## config.mk

```make
export PLATFORM = ihp-sg13g2
export DESIGN_NAME = diagv2_ecall_ctrl
export DESIGN_NICKNAME = d
export VERILOG_FILES = /design/src/rtl/diagv2_ecall_ctrl_pkg.sv /design/src/rtl/diagv2_ecall_ctrl.sv
export SDC_FILE = /design/constraint.sdc
export NUM_CORES = 1
export LEC_CHECK = 0
export ABC_AREA = 1
export BUFFER_PORTS_ARGS = -buffer_cell sg13g2_buf_2
export CAP_MARGIN = 10
export CORE_ASPECT_RATIO = 1.2
export CORE_UTILIZATION = 45
export CTS_CLUSTER_SIZE = 6
export DETAILED_ROUTE_END_ITERATION = 8
export PLACE_DENSITY_LB_ADDON = 0.2
export SLEW_MARGIN = 10
export SYNTH_ARGS = -nofsm -noshare
export SYNTH_HDL_FRONTEND = slang
export SYNTH_SLANG_ARGS = --single-unit
export TNS_END_PERCENT = 30
```

## constraint.sdc

```tcl
create_clock -name clk -period 3.75 [get_ports clk]
set_input_delay 0.1875 -clock clk [delete_from_list [all_inputs] [get_ports clk]]
set_output_delay 0.1875 -clock clk [all_outputs]
set_load 0.01 [all_outputs]
```

## src/rtl/diagv2_ecall_ctrl_pkg.sv

```systemverilog
// Shared constants, FSM state encoding and the a7 system-call decoder for the
// diagv2 ECALL sequencer.
package diagv2_ecall_ctrl_pkg;

    localparam logic [63:0] SYS_PRINT = 64'd4;
    localparam logic [63:0] SYS_EXIT  = 64'd93;

    typedef enum logic [5:0] {
        ST_IDLE  = 6'b000001,
        ST_FETCH = 6'b000010,
        ST_WAIT  = 6'b000100,
        ST_EMIT  = 6'b001000,
        ST_DONE  = 6'b010000,
        ST_HALT  = 6'b100000
    } state_e;

    typedef enum logic [1:0] {
        SYS_K_PRINT = 2'd0,
        SYS_K_EXIT  = 2'd1,
        SYS_K_BAD   = 2'd2
    } sys_kind_e;

    function automatic sys_kind_e decode_a7(input logic [63:0] a7);
        sys_kind_e kind;
        if (a7 == SYS_EXIT) begin
            kind = SYS_K_EXIT;
        end else if (a7 == SYS_PRINT) begin
            kind = SYS_K_PRINT;
        end else begin
            kind = SYS_K_BAD;
        end
        return kind;
    endfunction

endpackage

```

## src/rtl/diagv2_ecall_ctrl.sv

```systemverilog
// ECALL sequencer: freezes the core, then services PRINT (byte stream out of dmem),
// EXIT (latched exit code, permanent halt) or flags an unknown call.
module diagv2_ecall_ctrl
    import diagv2_ecall_ctrl_pkg::*;
#(
    parameter int unsigned DATA_W  = 64,
    parameter int unsigned ADDR_W  = 12,
    parameter int unsigned MAX_LEN = 4096
) (
    input  logic              clk,
    input  logic              reset,
    input  logic              ecall_i,
    input  logic [DATA_W-1:0] a7_i,
    input  logic [DATA_W-1:0] a0_i,
    output logic              stall_o,
    output logic              dmem_req_o,
    output logic [ADDR_W-1:0] dmem_addr_o,
    input  logic [DATA_W-1:0] dmem_rdata_i,
    input  logic              dmem_rvalid_i,
    output logic              chr_valid_o,
    output logic [7:0]        chr_data_o,
    input  logic              chr_ready_i,
    output logic              ecall_done_o,
    output logic              exit_o,
    output logic [DATA_W-1:0] exit_code_o,
    output logic              err_o
);

    localparam int unsigned CNT_W = $clog2(MAX_LEN + 1);

    state_e              state_q, state_d;
    logic [ADDR_W-1:0]   line_q;
    logic [2:0]          off_q;
    logic [CNT_W-1:0]    cnt_q;
    logic [DATA_W-1:0]   wbuf_q;
    logic                exit_q;
    logic                err_q;
    logic [DATA_W-1:0]   exit_code_q;

    logic [7:0]          byte_cur;
    logic                byte_nul;
    logic                len_hit;
    logic                emit_ok;
    logic                accept;
    logic                ecall_take;
    sys_kind_e           kind;

    // Byte lane selected by the in-line offset; little-endian within the word.
    assign byte_cur   = wbuf_q[{off_q, 3'b000} +: 8];
    assign byte_nul   = (byte_cur == 8'h00);
    assign len_hit    = (cnt_q == CNT_W'(MAX_LEN));
    assign emit_ok    = (state_q == ST_EMIT) && !byte_nul && !len_hit;
    assign accept     = emit_ok && chr_ready_i;
    assign ecall_take = (state_q == ST_IDLE) && ecall_i;
    assign kind       = decode_a7(a7_i);

    always_ff @(posedge clk or posedge reset) begin
        if (reset) begin
            state_q <= ST_IDLE;
        end else begin
            state_q <= state_d;
        end
    end

    always_comb begin
        state_d = state_q;
        case (state_q)
            ST_IDLE: begin
                if (ecall_i) begin
                    state_d = (kind == SYS_K_PRINT) ? ST_FETCH : ST_HALT;
                end
            end
            ST_FETCH: state_d = ST_WAIT;
            ST_WAIT: begin
                if (dmem_rvalid_i) begin
                    state_d = ST_EMIT;
                end
            end
            ST_EMIT: begin
                if (byte_nul || len_hit) begin
                    state_d = ST_DONE;
                end else if (accept && (off_q == 3'd7)) begin
                    state_d = ST_FETCH;
                end
            end
            ST_DONE: state_d = ST_IDLE;
            ST_HALT: state_d = ST_HALT;
            default: state_d = ST_IDLE;
        endcase
    end

    always_comb begin
        stall_o      = ecall_i | (state_q != ST_IDLE);
        dmem_req_o   = (state_q == ST_FETCH);
        dmem_addr_o  = '0;
        if (state_q == ST_FETCH) begin
            dmem_addr_o = line_q;
        end
        chr_valid_o  = emit_ok;
        chr_data_o   = emit_ok ? byte_cur : 8'h00;
        ecall_done_o = (state_q == ST_DONE);
        exit_o       = exit_q;
        exit_code_o  = exit_code_q;
        err_o        = err_q;
    end

    // Sticky status: only reset clears exit/err and the exit code.
    always_ff @(posedge clk or posedge reset) begin
        if (reset) begin
            exit_q      <= 1'b0;
            err_q       <= 1'b0;
            exit_code_q <= '0;
        end else begin
            if (ecall_take) begin
                case (kind)
                    SYS_K_EXIT: begin
                        exit_q      <= 1'b1;
                        exit_code_q <= a0_i;
                    end
                    SYS_K_BAD: err_q <= 1'b1;
                    default: ;
                endcase
            end
            if ((state_q == ST_EMIT) && !byte_nul && len_hit) begin
                err_q <= 1'b1;
            end
        end
    end

    // String walk pointers; reloaded on every accepted ECALL, so no reset needed.
    always_ff @(posedge clk) begin
        if (ecall_take) begin
            line_q <= a0_i[ADDR_W+2:3];
            off_q  <= a0_i[2:0];
            cnt_q  <= '0;
        end else if (accept) begin
            cnt_q <= cnt_q + CNT_W'(1);
            off_q <= off_q + 3'd1;
            if (off_q == 3'd7) begin
                line_q <= line_q + ADDR_W'(1);
            end
        end
        if ((state_q == ST_WAIT) && dmem_rvalid_i) begin
            wbuf_q <= dmem_rdata_i;
        end
    end

endmodule
```

; Yosys cells after proc, flatten, opt, wreduce, memory -nomap -nowiden
; Index checks and enable logic that the tools add are counted.
[word_totals]
reg_bits = 164
elab_cells = 67
[op_classes]
n_addsub = 3
eq_ne = 16
n_shift = 1
mux = 18
bitwise = 1
n_reduce_logical = 20
[op_table]
columns = operator, n
row1 = $eq 64x3->1 const B, 1
row2 = $eq 64x7->1 const B, 1
row3 = $shiftx 64x7->8, 1
row4 = $mux 12, 4
row5 = $mux 6, 5
row6 = $pmux 6 s5, 1
row7 = $add 13x1->13 const B, 1
row8 = $eq 13x13->1 const B, 1
row9 = $add 12x1->12 const B, 1
row10 = $logic_not 8->1, 1
row11 = $mux 8, 1
row12 = $reduce_bool 2->1, 4
row13 = $logic_and 1x1->1, 7
row14 = $eq 6x1->1 const B, 1
row15 = $eq 6x2->1 const B, 1
row16 = $eq 6x3->1 const B, 1
row17 = $eq 6x4->1 const B, 1
row18 = $eq 6x5->1 const B, 1
row19 = $eq 6x6->1 const B, 1
row20 = $mux 3, 2
row21 = $ne 6x1->1 const B, 1
row22 = $reduce_and 2->1, 3
row23 = $mux 2, 2
row24 = $ne 2x2->1 const B, 2
row25 = other kinds (11), 14

; Depth between registers and ports, before layout
; Gate-level depths: netlist (run 1).
[depth]
ltp_word = 10
ltp_mapped = 16
depth_no_buf = 15

; Least setup slack after synthesis (run 1)
; OpenSTA, ideal clock, no wires.
[synth_timing]
kind = register to register
from = reg off_q[1]
to = reg cnt_q[12]
arrival_time_ns = 1.231
required_ns = 3.623
setup_slack_ns = 2.392
path_stages_with_launch = 17
path_buffers = 4
synth_period_minus_slack_ns = 1.358
cell_sequence = dfrbpq_1 buf_16 inv_8 nor2_2 buf_8 a21oi_2 nand3_1 nand2_2 nand2_1 nor2_2 a21oi_2 nand2_1 buf_4 nor2b_2 buf_8 nand2_1 a21oi_1
[synth_between]
elab_chain_cells = 6
[synth_rtl]
columns = element, line
row1 = from (decl), diagv2_ecall_ctrl.sv:33  ; logic [2:0] off_q;
row2 = from (signal assigned), diagv2_ecall_ctrl.sv:134  ; off_q <= a0_i[2:0];
row3 = from (signal assigned), diagv2_ecall_ctrl.sv:138  ; off_q <= off_q + 3'd1;
row4 = $shiftx 64x7->8, diagv2_ecall_ctrl.sv:49  ; assign byte_cur = wbuf_q[{off_q, 3'b000} +: 8];
row5 = $logic_not 8->1, diagv2_ecall_ctrl.sv:50  ; assign byte_nul = (byte_cur == 8'h00);
row6 = $logic_not 1->1, diagv2_ecall_ctrl.sv:52  ; assign emit_ok = (state_q == ST_EMIT) && !byte_nul && !len_hit;
row7 = $logic_and 1x1->1 (2 in a row), diagv2_ecall_ctrl.sv:52
row8 = $logic_and 1x1->1, diagv2_ecall_ctrl.sv:53  ; assign accept = emit_ok && chr_ready_i;
row9 = to (signal assigned), diagv2_ecall_ctrl.sv:137  ; cnt_q <= cnt_q + CNT_W'(1);
row10 = to (decl), diagv2_ecall_ctrl.sv:34  ; logic [CNT_W-1:0] cnt_q;
; No other way between the ends.
; A chain may end at the register's enable or synchronous reset.

; Worst setup path in the final report (run 1)
[layout_timing]
from = reg off_q[0]
to = out chr_data_o[3]
[layout_between]
elab_chain_cells = 6
[layout_rtl]
columns = element, line
row1 = $shiftx 64x7->8 (*), diagv2_ecall_ctrl.sv:49
row2 = $logic_not 8->1, diagv2_ecall_ctrl.sv:50
row3 = $logic_not 1->1, diagv2_ecall_ctrl.sv:52
row4 = $logic_and 1x1->1 (2 in a row), diagv2_ecall_ctrl.sv:52
row5 = $mux 8 (*), diagv2_ecall_ctrl.sv:100  ; chr_data_o = emit_ok ? byte_cur : 8'h00;
row6 = to (decl), diagv2_ecall_ctrl.sv:21  ; output logic [7:0] chr_data_o,
; Mark *: on every way between the ends. The rest lies on a longest branch, timed or not.

==> flow_metrics.py, run 1 <==
metrics = {
    "placed_design": {
        "gp_congestion": 0.539,
        "port_buffers": 286,
        "dp_hpwl_um": 27800,
    },
    "cells_and_area": {
        "fill_cells": 1589,
        "antenna_cells": 0,
        "multi_input_area_um2": 5910,
        "ff_latch_area_um2": 8030,
        "area_delta_synth_final_pct": 40.6,
        "drive_above_1_share_pct": 29.6,
        "nNetsFinal": 1546,
    },
    "sta": {
        "rsz0062_at_grt": "false",
        "period_needed_ns": 2.47,
        "tightest_slew_ns": 0.432,
        "fin_crit_sh_pct": 65.9,
        "fmax_ghz": 0.405,
        "slew_violations": 0,
        "fin_worst_skew_ns": 0.0208,
        "final-hold-violation-count": 0,
        "drv_fanout": 1,
        "slew_headroom_pct": 82.8,
        "fin_setup_tns_ns": 0,
        "finalSetupViolations": 0,
    },
    "drt": {
        "drt_iter0_drc": 467,
        "vias": 7293,
        "avgRoutedWirePerCell_um": 27.0,
        "routed_wl_um": 36400,
        "ant_nets": 0,
        "drt-metal2-wl_um": 19000,
        "dr.pass1.iters": 4,
        "wl_metal4_um": 805,
        "routed_via_density": 5.40,
        "drc": 0,
        "dr_wl_metal3_um": 16600,
    },
    "setup_path": {
        "cp.arrival_ns": 2.28,
        "path_class": "flop to output port",
        "reg2reg_from": "off_q[0]$_DFFE_PP_",
        "regToRegEndpoint": "line_q[1]$_DFFE_PP_",
        "slowest_delay_ns": 0.32,
        "end_kind": "output port",
        "worstPathMaxFanout": 8,
        "cp_data_required_time_ns": 3.56,
        "crit_chain": "buf_1 -> buf_1 -> buf_1 -> nand3_1 -> nand2_1 -> nor2_1 -> nand2_1 -> nand2_2 -> nand2_1 -> nor2_2 -> a21oi_2 -> nand2_1 -> buf_1 -> nor2_1 -> buf_2",
        "rr_worst_depth": 16,
        "crit_slowest_cell": "dfrbpq_1",
        "reg2reg_setup_slack_ns": 1.36,
        "start_kind": "flop",
    },
    "clocking": {
        "clkSinkCount": 164,
        "root_buffer": "buf_8",
        "cts_made_buffers": 49,
        "post_cts_resize_count": 0,
        "cts_tree": "built",
        "clk_latency_ns": 0.38,
        "ctsHtreeMaxLevel": 5,
        "clockBufferDepth": 3,
        "clk_pin_slew_ns": 0.03,
    },
    "yosys": {
        "yosysWarningCount": 1,
        "syn-cell-area_um2": 14800,
        "ys_seq_area_share_pct": 54.1,
        "postSynthAreaPerCell_um2": 18.1,
        "synth_area_leader_cell": "dfrbpq_1",
        "yosys-top-cells-area": "dfrbpq_1 54%, mux2_1 12%, nand2_1 4.9%, nor2_1 3.5%, nand3_1 3.4%",
        "ys_ff_latch": 164,
        "syn_inst": 818,
        "synth_cell_types": 33,
        "synth_flop_cell": "dfrbpq_1",
        "synth_top_area_share_pct": 54.1,
    },
    "floorplanning": {
        "die_area_um2": 47000,
        "initial_core_util_pct": 45.7,
        "rows": 52,
        "core-area_um2": 32500,
        "io_pins": 287,
        "die_y_um": 234,
        "nWellTaps": 0,
        "die_x_um": 201,
    },
    "power_and_ir_drop": {
        "leakage_nw": 891,
        "power_mw": 5.10,
        "power.density_nw_per_um2": 244,
        "peakVddDrop_v": 0.00365,
    },
    "global_routing": {
        "overflow": 0,
        "antenna_found_initial": 0,
        "grt_usage_pct": 10.1,
        "grt_max_degree": 17,
        "grt_pass1_vias": 7456,
        "grt_first_pass_wirelength_um": 53800,
    },
    "worst_hold_path": {
        "whs_path_depth": 3,
        "min_path_type": "primary input to flop",
        "hold_end": "wbuf_q[0]$_DFFE_PP_",
        "hold_start": "dmem_rdata_i[0]",
    },
    "run_status": {
        "violations": "fanout limit",
        "status": "finished, violations left",
    },
    "job": {
        "max-cap-violations": 0,
    },
}
==> worst max-delay path by stage <==
stage                            start                  end  slack (ns)  depth (start not counted)
detailed placement  off_q[0]$_DFFE_PP_  line_q[1]$_DFFE_PP_        1.38                         16
floorplan                        reset    err_o$_DFFE_PP0P_        2.10                          1
finish              off_q[0]$_DFFE_PP_        chr_data_o[3]        1.28                         15
global route        off_q[0]$_DFFE_PP_        chr_data_o[5]        1.00                         15
global placement    off_q[0]$_DFFE_PP_  line_q[2]$_DFFE_PP_        1.50                         16
CTS                 off_q[0]$_DFFE_PP_        chr_data_o[5]        1.24                         15
==> power breakdown <==
group          internal (mW)  switching [mW]  total, mW
clock network           1.27           0.579       1.85
registers               2.45          0.0585       2.51
logic                  0.310           0.434      0.744
==> synthesized netlist by cell type (14+ instances only) <==
library cell	count
dfrbpq_1	164
mux2_1	102
nand2_1	100
nor2_1	71
nand3_1	56
inv_1	55
nand2_2	39
a21oi_1	37
o21ai_1	35
nor4_1	27
nand2b_1	20
nor2b_1	14
==> critical path: cells and delay by family, from the launching register on <==
kind | cells | cell delay, ns
buffers and inverters | 5 | 0.85
AND/OR/NAND/NOR | 9 | 0.63
flip-flops | 1 | 0.32
AO/OA/AOI/OAI | 1 | 0.09
==> per-stage QoR <==
stage	instance area, um2	utilization (%)	hold slack, ns	setup WS, ns	std cells
4_1_cts	20700	63.8	0.000320	1.24	1341
3_3_place_gp	18000	55.5	0.277	1.50	1216
5_1_grt	20900	64.3	0.000179	1.00	1351
6_report	20900	64.3	0.0127	1.28	1351
2_1_floorplan	15500	-	0.269	2.10	909
3_5_place_dp	18000	55.5	0.281	1.38	1216
==> registers in the layout, summed over array words and instances (netlist names) <==
name / flops
wbuf_q: 64
off_q: 3
cnt_q: 13
exit_code_o: 64
line_q: 12
state_q: 6
err_o: 1
exit_o: 1
==> timing repair <==
| action | 4_1_cts | 5_1_grt |
|---|---|---|
| setup buffers | 0 | 0 |
| endpoints found under the hold margin | 72 | 10 |
| hold buffers | 72 | 10 |
==> final cells by class <==
type | count | share of cell area, %
tie cells | 92 | 3.20
clock inverters | 4 | 0.104
repair buffers | 428 | 20.9
flip-flops and latches | 164 | 38.5
multi-input cells | 553 | 28.3
inverters | 61 | 1.76
clock buffers | 49 | 7.21
==> logic make-up (layout without fill, tap and decap cells) <==
kind of cell / after synthesis / in the layout / synth area share [%]
other cells: 1 / 92 / 0.0489
buf+inv: 100 / 542 / 6.05
xor+xnor: 6 / 6 / 0.587
simple gates: 364 / 364 / 21.4
flops: 164 / 164 / 54.1
mux: 102 / 102 / 12.5
compound gates: 81 / 81 / 5.28
==> layout by cell type, fill, tap and decap left out, drive strengths merged <==
cell and count:
nor2 79, nor4 28, dlygate4sd3 82, tiehi 92, and2 3, nand2 139, or3 1, mux2 102
nand3b 4, nand4 9, nor3 8, dfrbpq 164, a21oi 46, buf 395, inv 65, nand3 56
xnor2 6, nand2b 20, o21ai 35, nor2b 15, or2 2
==> routing by layer <==
layer   share of wire, %  GRT usage, %  vias to the layer above
Metal5             0.033             0                        -
Metal4               2.2             0                        5
Metal3                46          16.0                      152
Metal2                52          25.0                     3284
Metal1                 -             -                     3852
(Power assumes the default switching activity.)
==> run 2, diff against run 1 <==
- ABC_AREA: 1 -> 0
- clock period: 3.75 -> 2.6 ns (I/O delays scaled with it)
==> run 2 against run 1 <==
Effect of this change:
- the run still ends with fanout limit unresolved
- sequential share of layout area increased by 0.36 points
- die area decreased by 4.5%
- critical endpoint is now chr_data_o[7]
- clock skew down 0.013 ns
==> flow_metrics.py, run 2 <==
metrics = {
    "setup_path": {
        "path_class": "flop to output port",
        "end_kind": "output port",
        "start_kind": "flop",
        "cp_data_required_time_ns": 2.47,
        "cp.arrival_ns": 2.03,
        "worstPathMaxFanout": 8,
    },
    "power_and_ir_drop": {
        "peakVddDrop_v": 0.00483,
        "power.density_nw_per_um2": 420,
        "leakage_nw": 814,
    },
    "placed_design": {
        "port_buffers": 286,
        "dpl.cell_count": 968,
        "gp_congestion": 0.564,
        "dp_hpwl_um": 24700,
    },
    "sta": {
        "slew_headroom_pct": 85.2,
        "period_needed_ns": 2.16,
        "slew_violations": 0,
        "fmax_ghz": 0.462,
        "fin_setup_tns_ns": 0,
        "finalSetupViolations": 0,
        "final-hold-violation-count": 0,
        "fin_crit_sh_pct": 83.2,
        "tightest_slew_ns": 0.372,
        "fin_worst_skew_ns": 0.00745,
        "drv_fanout": 1,
        "rsz0062_at_grt": "false",
    },
    "cells_and_area": {
        "antenna_cells": 0,
        "drive_above_1_share_pct": 30.4,
        "area_delta_synth_final_pct": 47.2,
        "final_cells": 1150,
        "final_cell_mix": "290 x buf_2, 164 x dfrbpq_1, 133 x mux2_1, 129 x dlygate4sd3_1, 92 x tiehi",
        "layout_commonest_cell": "buf_2",
        "nNetsFinal": 1345,
    },
    "clocking": {
        "clk_pin_slew_ns": 0.03,
        "cts_made_buffers": 49,
        "root_buffer": "buf_8",
        "cts_tree": "built",
        "postCtsSetupBuffers": 0,
        "clk_latency_ns": 0.38,
        "clockBufferDepth": 3,
        "clkSinkCount": 164,
        "ctsHtreeMaxLevel": 5,
    },
    "drt": {
        "routed_via_density": 5.38,
        "avgRoutedWirePerCell_um": 29.9,
        "vias": 6185,
        "ant_nets": 0,
        "drt_iter0_drc": 382,
        "routed_wl_um": 34400,
        "drc": 0,
        "dr.pass1.iters": 4,
    },
    "global_routing": {
        "grt_first_pass_wirelength_um": 51100,
        "grt_usage_pct": 10.2,
        "antenna_found_initial": 0,
        "overflow": 0,
        "grt_max_degree": 17,
        "grt_pass1_vias": 6764,
    },
    "floorplanning": {
        "rows": 50,
        "core-area_um2": 30400,
        "io_pins": 287,
        "nWellTaps": 0,
        "die_x_um": 196,
        "die_y_um": 229,
        "initial_core_util_pct": 46.2,
        "die_area_um2": 44900,
    },
    "worst_hold_path": {
        "min_path_type": "primary input to flop",
    },
    "yosys": {
        "ys_seq_area_share_pct": 57.2,
        "ys_ff_latch": 164,
        "syn_inst": 572,
        "synth_area_leader_cell": "dfrbpq_1",
        "yosys-top-cells-area": "dfrbpq_1 57%, mux2_1 17%, mux4_1 4.3%, xor2_1 2.7%, buf_8 1.8%",
        "synth_cell_types": 34,
        "postSynthAreaPerCell_um2": 24.6,
        "synth.most_common_cell": "dfrbpq_1",
        "syn-cell-area_um2": 14000,
        "yosys-top-cells-count": "164 x dfrbpq_1, 133 x mux2_1, 28 x and2_1, 26 x xor2_1, 25 x nand2_1",
        "yosysWarningCount": 1,
        "synth_top_area_share_pct": 57.2,
        "synth_flop_cell": "dfrbpq_1",
    },
    "run_status": {
        "status": "finished, violations left",
        "violations": "fanout limit",
    },
    "job": {
        "max-cap-violations": 0,
    },
}
[run 2: changes by cell type in the layout (fill, tap and decap cells not counted), moves of 16 or more]
cell,delta
a21oi_1,-32
and2_1,+25
dlygate4sd3_1,+47
inv_1,-47
mux2_1,+31
mux4_1,+16
nand2_1,-75
nand2_2,-38
nand2b_1,-17
nand3_1,-40
nor2_1,-57
xor2_1,+26
[run 2: kinds of logic (layout without fill, tap and decap cells)]
| family | count (synthesis) | in the layout | share of synthesized area (%) |
|---|---|---|---|
| simple gates | 152 | 152 | 10.7 |
| other cells | 1 | 92 | 0.0517 |
| mux | 154 | 154 | 22.2 |
| flops | 164 | 164 | 57.2 |
| xor+xnor | 26 | 26 | 2.69 |
| compound gates | 29 | 29 | 2.02 |
| buf+inv | 46 | 533 | 5.12 |
[run 2: routing by layer]
layer / routed length, um / up-vias / part of all wire, % / global-route usage [%]
Metal1: - / 3282 / - / -
Metal2: 18700 / 2830 / 54 / 26.0
Metal3: 15300 / 70 / 44 / 16.0
Metal4: 435 / 3 / 1.3 / 0.110
Metal5: 6 / - / 0.017 / 0
[run 2: through the flow]
stage	area (um2)	power [mW]	util, %	hold slack [ns]	worst slack (ns)
after floorplan	14700	5.60	-	0.226	1.01
final	20700	8.68	68.0	0.0732	0.436
after global placement	17000	5.88	56.1	0.274	0.497
after global routing	20700	8.98	68.0	0.0728	0.302
after detailed placement	17000	5.91	56.1	0.280	0.451
after CTS	20700	8.69	68.0	0.0525	0.411
[run 2: final cells by class]
class | count | area (um2)
fill | 1265 | 9710
sequential | 164 | 8030
clock inverter | 4 | 21.8
multi-input combinational | 361 | 5290
inverter | 8 | 43.5
timing repair buffer | 472 | 5120
clock buffer | 49 | 1500
tie | 92 | 668
[run 2: worst max-delay path, cell delays in order (launching register included)]
cell	delay, ns
dfrbpq_1	0.31
buf_2	0.24
mux4_1	0.27
mux2_2	0.14
nor4_2	0.17
a221oi_1	0.19
buf_1	0.15
and2_1	0.10
buf_2	0.09
[run 2: power breakdown]
part	switching [mW]	internal [mW]	total (mW)
combinational	0.519	0.945	1.46
clock	0.841	1.83	2.67
sequential	0.315	4.23	4.54
[run 2: final timing paths]
| kind | from | to | slack [ns] | cells past startpoint |
|---|---|---|---|---|
| worst min register to register | exit_o$_DFFE_PP0P_ | exit_o$_DFFE_PP0P_ | 0.29 | 1 |
| min in group asynchronous | reset | exit_code_o[21]$_DFFE_PP0P_ | 0.15 | 2 |
| max in group asynchronous | reset | state_q[3]$_DFFE_PP0P_ | 1.72 | 5 |
| worst max-delay path | off_q[0]$_DFFE_PP_ | chr_data_o[7] | 0.44 | 8 |
| worst min-delay path | ecall_i | state_q[1]$_DFFE_PP0P_ | 0.07 | 4 |
| worst max register to register | off_q[0]$_DFFE_PP_ | line_q[3]$_DFFE_PP_ | 0.45 | 10 |
[run 2: timing repair]
action | CTS | global route
endpoints found under the setup margin | 0 | 0
hold buffers | 129 | 0
endpoints found under the hold margin | 144 | 0
resized for setup | 0 | 0
==> run 3, diff against run 2 <==
- ABC_AREA: 0 -> 1
- clock period: 2.6 -> 2.15 ns (I/O delays scaled with it)
==> run 3 against run 2 <==
Effect of this change:
- the flow still finishes with violations (fanout limit)
- first-iteration DRC count increased by 0.26%
- combinational power is 5% lower
- sequential power shrank 3%
- non-clock buffer count is 16 higher
- register-to-register slack worse by 0.05 ns
- setup slack worse by 0.26 ns
- critical path depth rose by 5
- clock power up 21%
- global-route usage up 0.49 points
- count of clock-buffer cells in the layout unchanged
- cell area increased by 5.5%
==> flow_metrics.py, run 3 (synthesized netlist as in run 1, its figures left out) <==
metrics = {
    "sta": {
        "fmax_ghz": 0.507,
        "drv_fanout": 1,
        "slew_violations": 0,
        "whs_ns": 0.0604,
        "fin_setup_tns_ns": 0,
        "tightest_slew_ns": 0.421,
        "fin_crit_sh_pct": 91.7,
        "fin_ws_ns": 0.178,
        "period_needed_ns": 1.97,
        "slew_headroom_pct": 83.2,
        "fin_worst_skew_ns": 0.00872,
        "finalSetupViolations": 0,
        "final-hold-violation-count": 0,
    },
    "placed_design": {
        "port_buffers": 286,
        "placed_area_um2": 18100,
        "gp_congestion": 0.544,
        "place_ws_ns": 0.0274,
        "dp_hpwl_um": 28200,
        "dpl.cell_count": 1224,
    },
    "drt": {
        "routed_via_density": 5.38,
        "vias": 7596,
        "drt_iter0_drc": 383,
        "dr.pass1.iters": 4,
        "ant_nets": 0,
        "routed_wl_um": 38300,
        "drc": 0,
        "avgRoutedWirePerCell_um": 27.2,
    },
    "floorplanning": {
        "initial_core_util_pct": 45.7,
        "die_x_um": 201,
        "die_area_um2": 47000,
        "core-area_um2": 32500,
        "io_pins": 287,
        "nWellTaps": 0,
        "rows": 52,
        "die_y_um": 234,
    },
    "run_status": {
        "violations": "fanout limit",
        "status": "finished, violations left",
    },
    "power_and_ir_drop": {
        "power.density_nw_per_um2": 413,
        "power_mw": 9.00,
        "peakVddDrop_v": 0.00867,
        "leakage_nw": 852,
    },
    "clocking": {
        "cts_tree": "built",
        "clk_latency_ns": 0.38,
        "root_buffer": "buf_8",
        "ctsHtreeMaxLevel": 5,
        "clockBufferDepth": 3,
        "clkSinkCount": 164,
        "cts_made_buffers": 49,
        "clk_pin_slew_ns": 0.03,
    },
    "global_routing": {
        "grt_max_degree": 17,
        "use_metal4_pct": 0.251,
        "busiest_layer": "Metal2",
        "grt_util_metal3_pct": 16.9,
        "grt_usage_pct": 10.7,
        "grtUsagemetal2_pct": 26.6,
        "overflow": 0,
        "antenna_found_initial": 0,
        "grt_first_pass_wirelength_um": 57400,
        "grt_pass1_vias": 8035,
    },
    "cells_and_area": {
        "multi_input_area_um2": 5920,
        "stdcell_area_um2": 21800,
        "ff_latch_area_um2": 8040,
        "post-route-util_pct": 67.2,
        "area_delta_synth_final_pct": 46.9,
        "antenna_cells": 0,
        "fill_cells": 1518,
        "final_cell_mix": "292 x buf_2, 162 x dfrbpq_1, 129 x dlygate4sd3_1, 102 x mux2_1, 99 x nand2_1",
        "layout_commonest_cell": "buf_2",
        "final_cells": 1411,
        "drive_above_1_share_pct": 29.4,
        "nNetsFinal": 1606,
    },
    "setup_path": {
        "worstPathMaxFanout": 8,
        "end_kind": "output port",
        "path_class": "flop to output port",
        "start_kind": "flop",
        "cp.arrival_ns": 1.86,
        "cp_data_required_time_ns": 2.04,
    },
    "worst_hold_path": {
        "min_path_type": "primary input to asynchronous set/reset pin",
    },
    "job": {
        "max-cap-violations": 0,
    },
}
[run 3: cell types whose count changed in the layout (fill, tap and decap cells not counted), sizes merged, moves of 26 or more]
cell and delta:
a21oi +41, inv +53, mux2 -36, nand2 +113
nand3 +40, nor2 +65, xor2 -26
[run 3: cell type report]
type	instances	share of cell area (%)
clock buffer	49	6.90
clock inverter	4	0.0998
inverter	61	1.69
multi-input combinational	553	27.1
sequential	164	36.8
tie	92	3.06
timing repair buffer	488	24.3
[run 3: power by group]
group,total [mW],switching (mW),internal (mW)
registers,4.39,0.111,4.28
logic,1.39,0.762,0.628
clock network,3.22,1.01,2.21
total,9.00,1.88,7.12
[run 3: per-layer routing]
metal	wire length (um)	part of all wire, %
Metal5	8	0.021
Metal4	1040	2.7
Metal3	17400	45
Metal2	19900	52
[run 3: worst paths after layout]
| check | startpoint | endpoint | slack [ns] | cells past startpoint |
|---|---|---|---|---|
| worst min-delay path | reset | exit_code_o[55]$_DFFE_PP0P_ | 0.06 | 2 |
| worst max-delay path | off_q[1]$_DFFE_PP_ | chr_data_o[0] | 0.18 | 13 |
| min in group clk | chr_ready_i | state_q[3]$_DFFE_PP0P_ | 0.06 | 3 |
| worst max register to register | off_q[0]$_DFFE_PP_ | line_q[11]$_DFFE_PP_ | 0.40 | 15 |
| max in group asynchronous | reset | exit_code_o[3]$_DFFE_PP0P_ | 1.54 | 4 |
| worst min register to register | exit_o$_DFFE_PP0P_ | exit_o$_DFFE_PP0P_ | 0.29 | 1 |
[run 3: worst max-delay path: stages, from the launching register on]
cell and delay (ns):
dfrbpq_2 0.26, inv_8 0.05, nor2_2 0.15, buf_2 0.18
a21oi_2 0.07, nand3_1 0.06, nand2_2 0.06, nand2_1 0.05
nor2_2 0.05, a21oi_2 0.11, nand2_2 0.09, buf_2 0.14
nor2_1 0.12, buf_2 0.12
[run 3: repair_timing]
action / CTS / global route
endpoints found under the hold margin: 130 / 0
gates resized for setup: 1 / 5
setup buffers: 0 / 5
pin swaps: 0 / 1
hold buffers: 129 / 0
setup endpoints to repair: 4 / 15
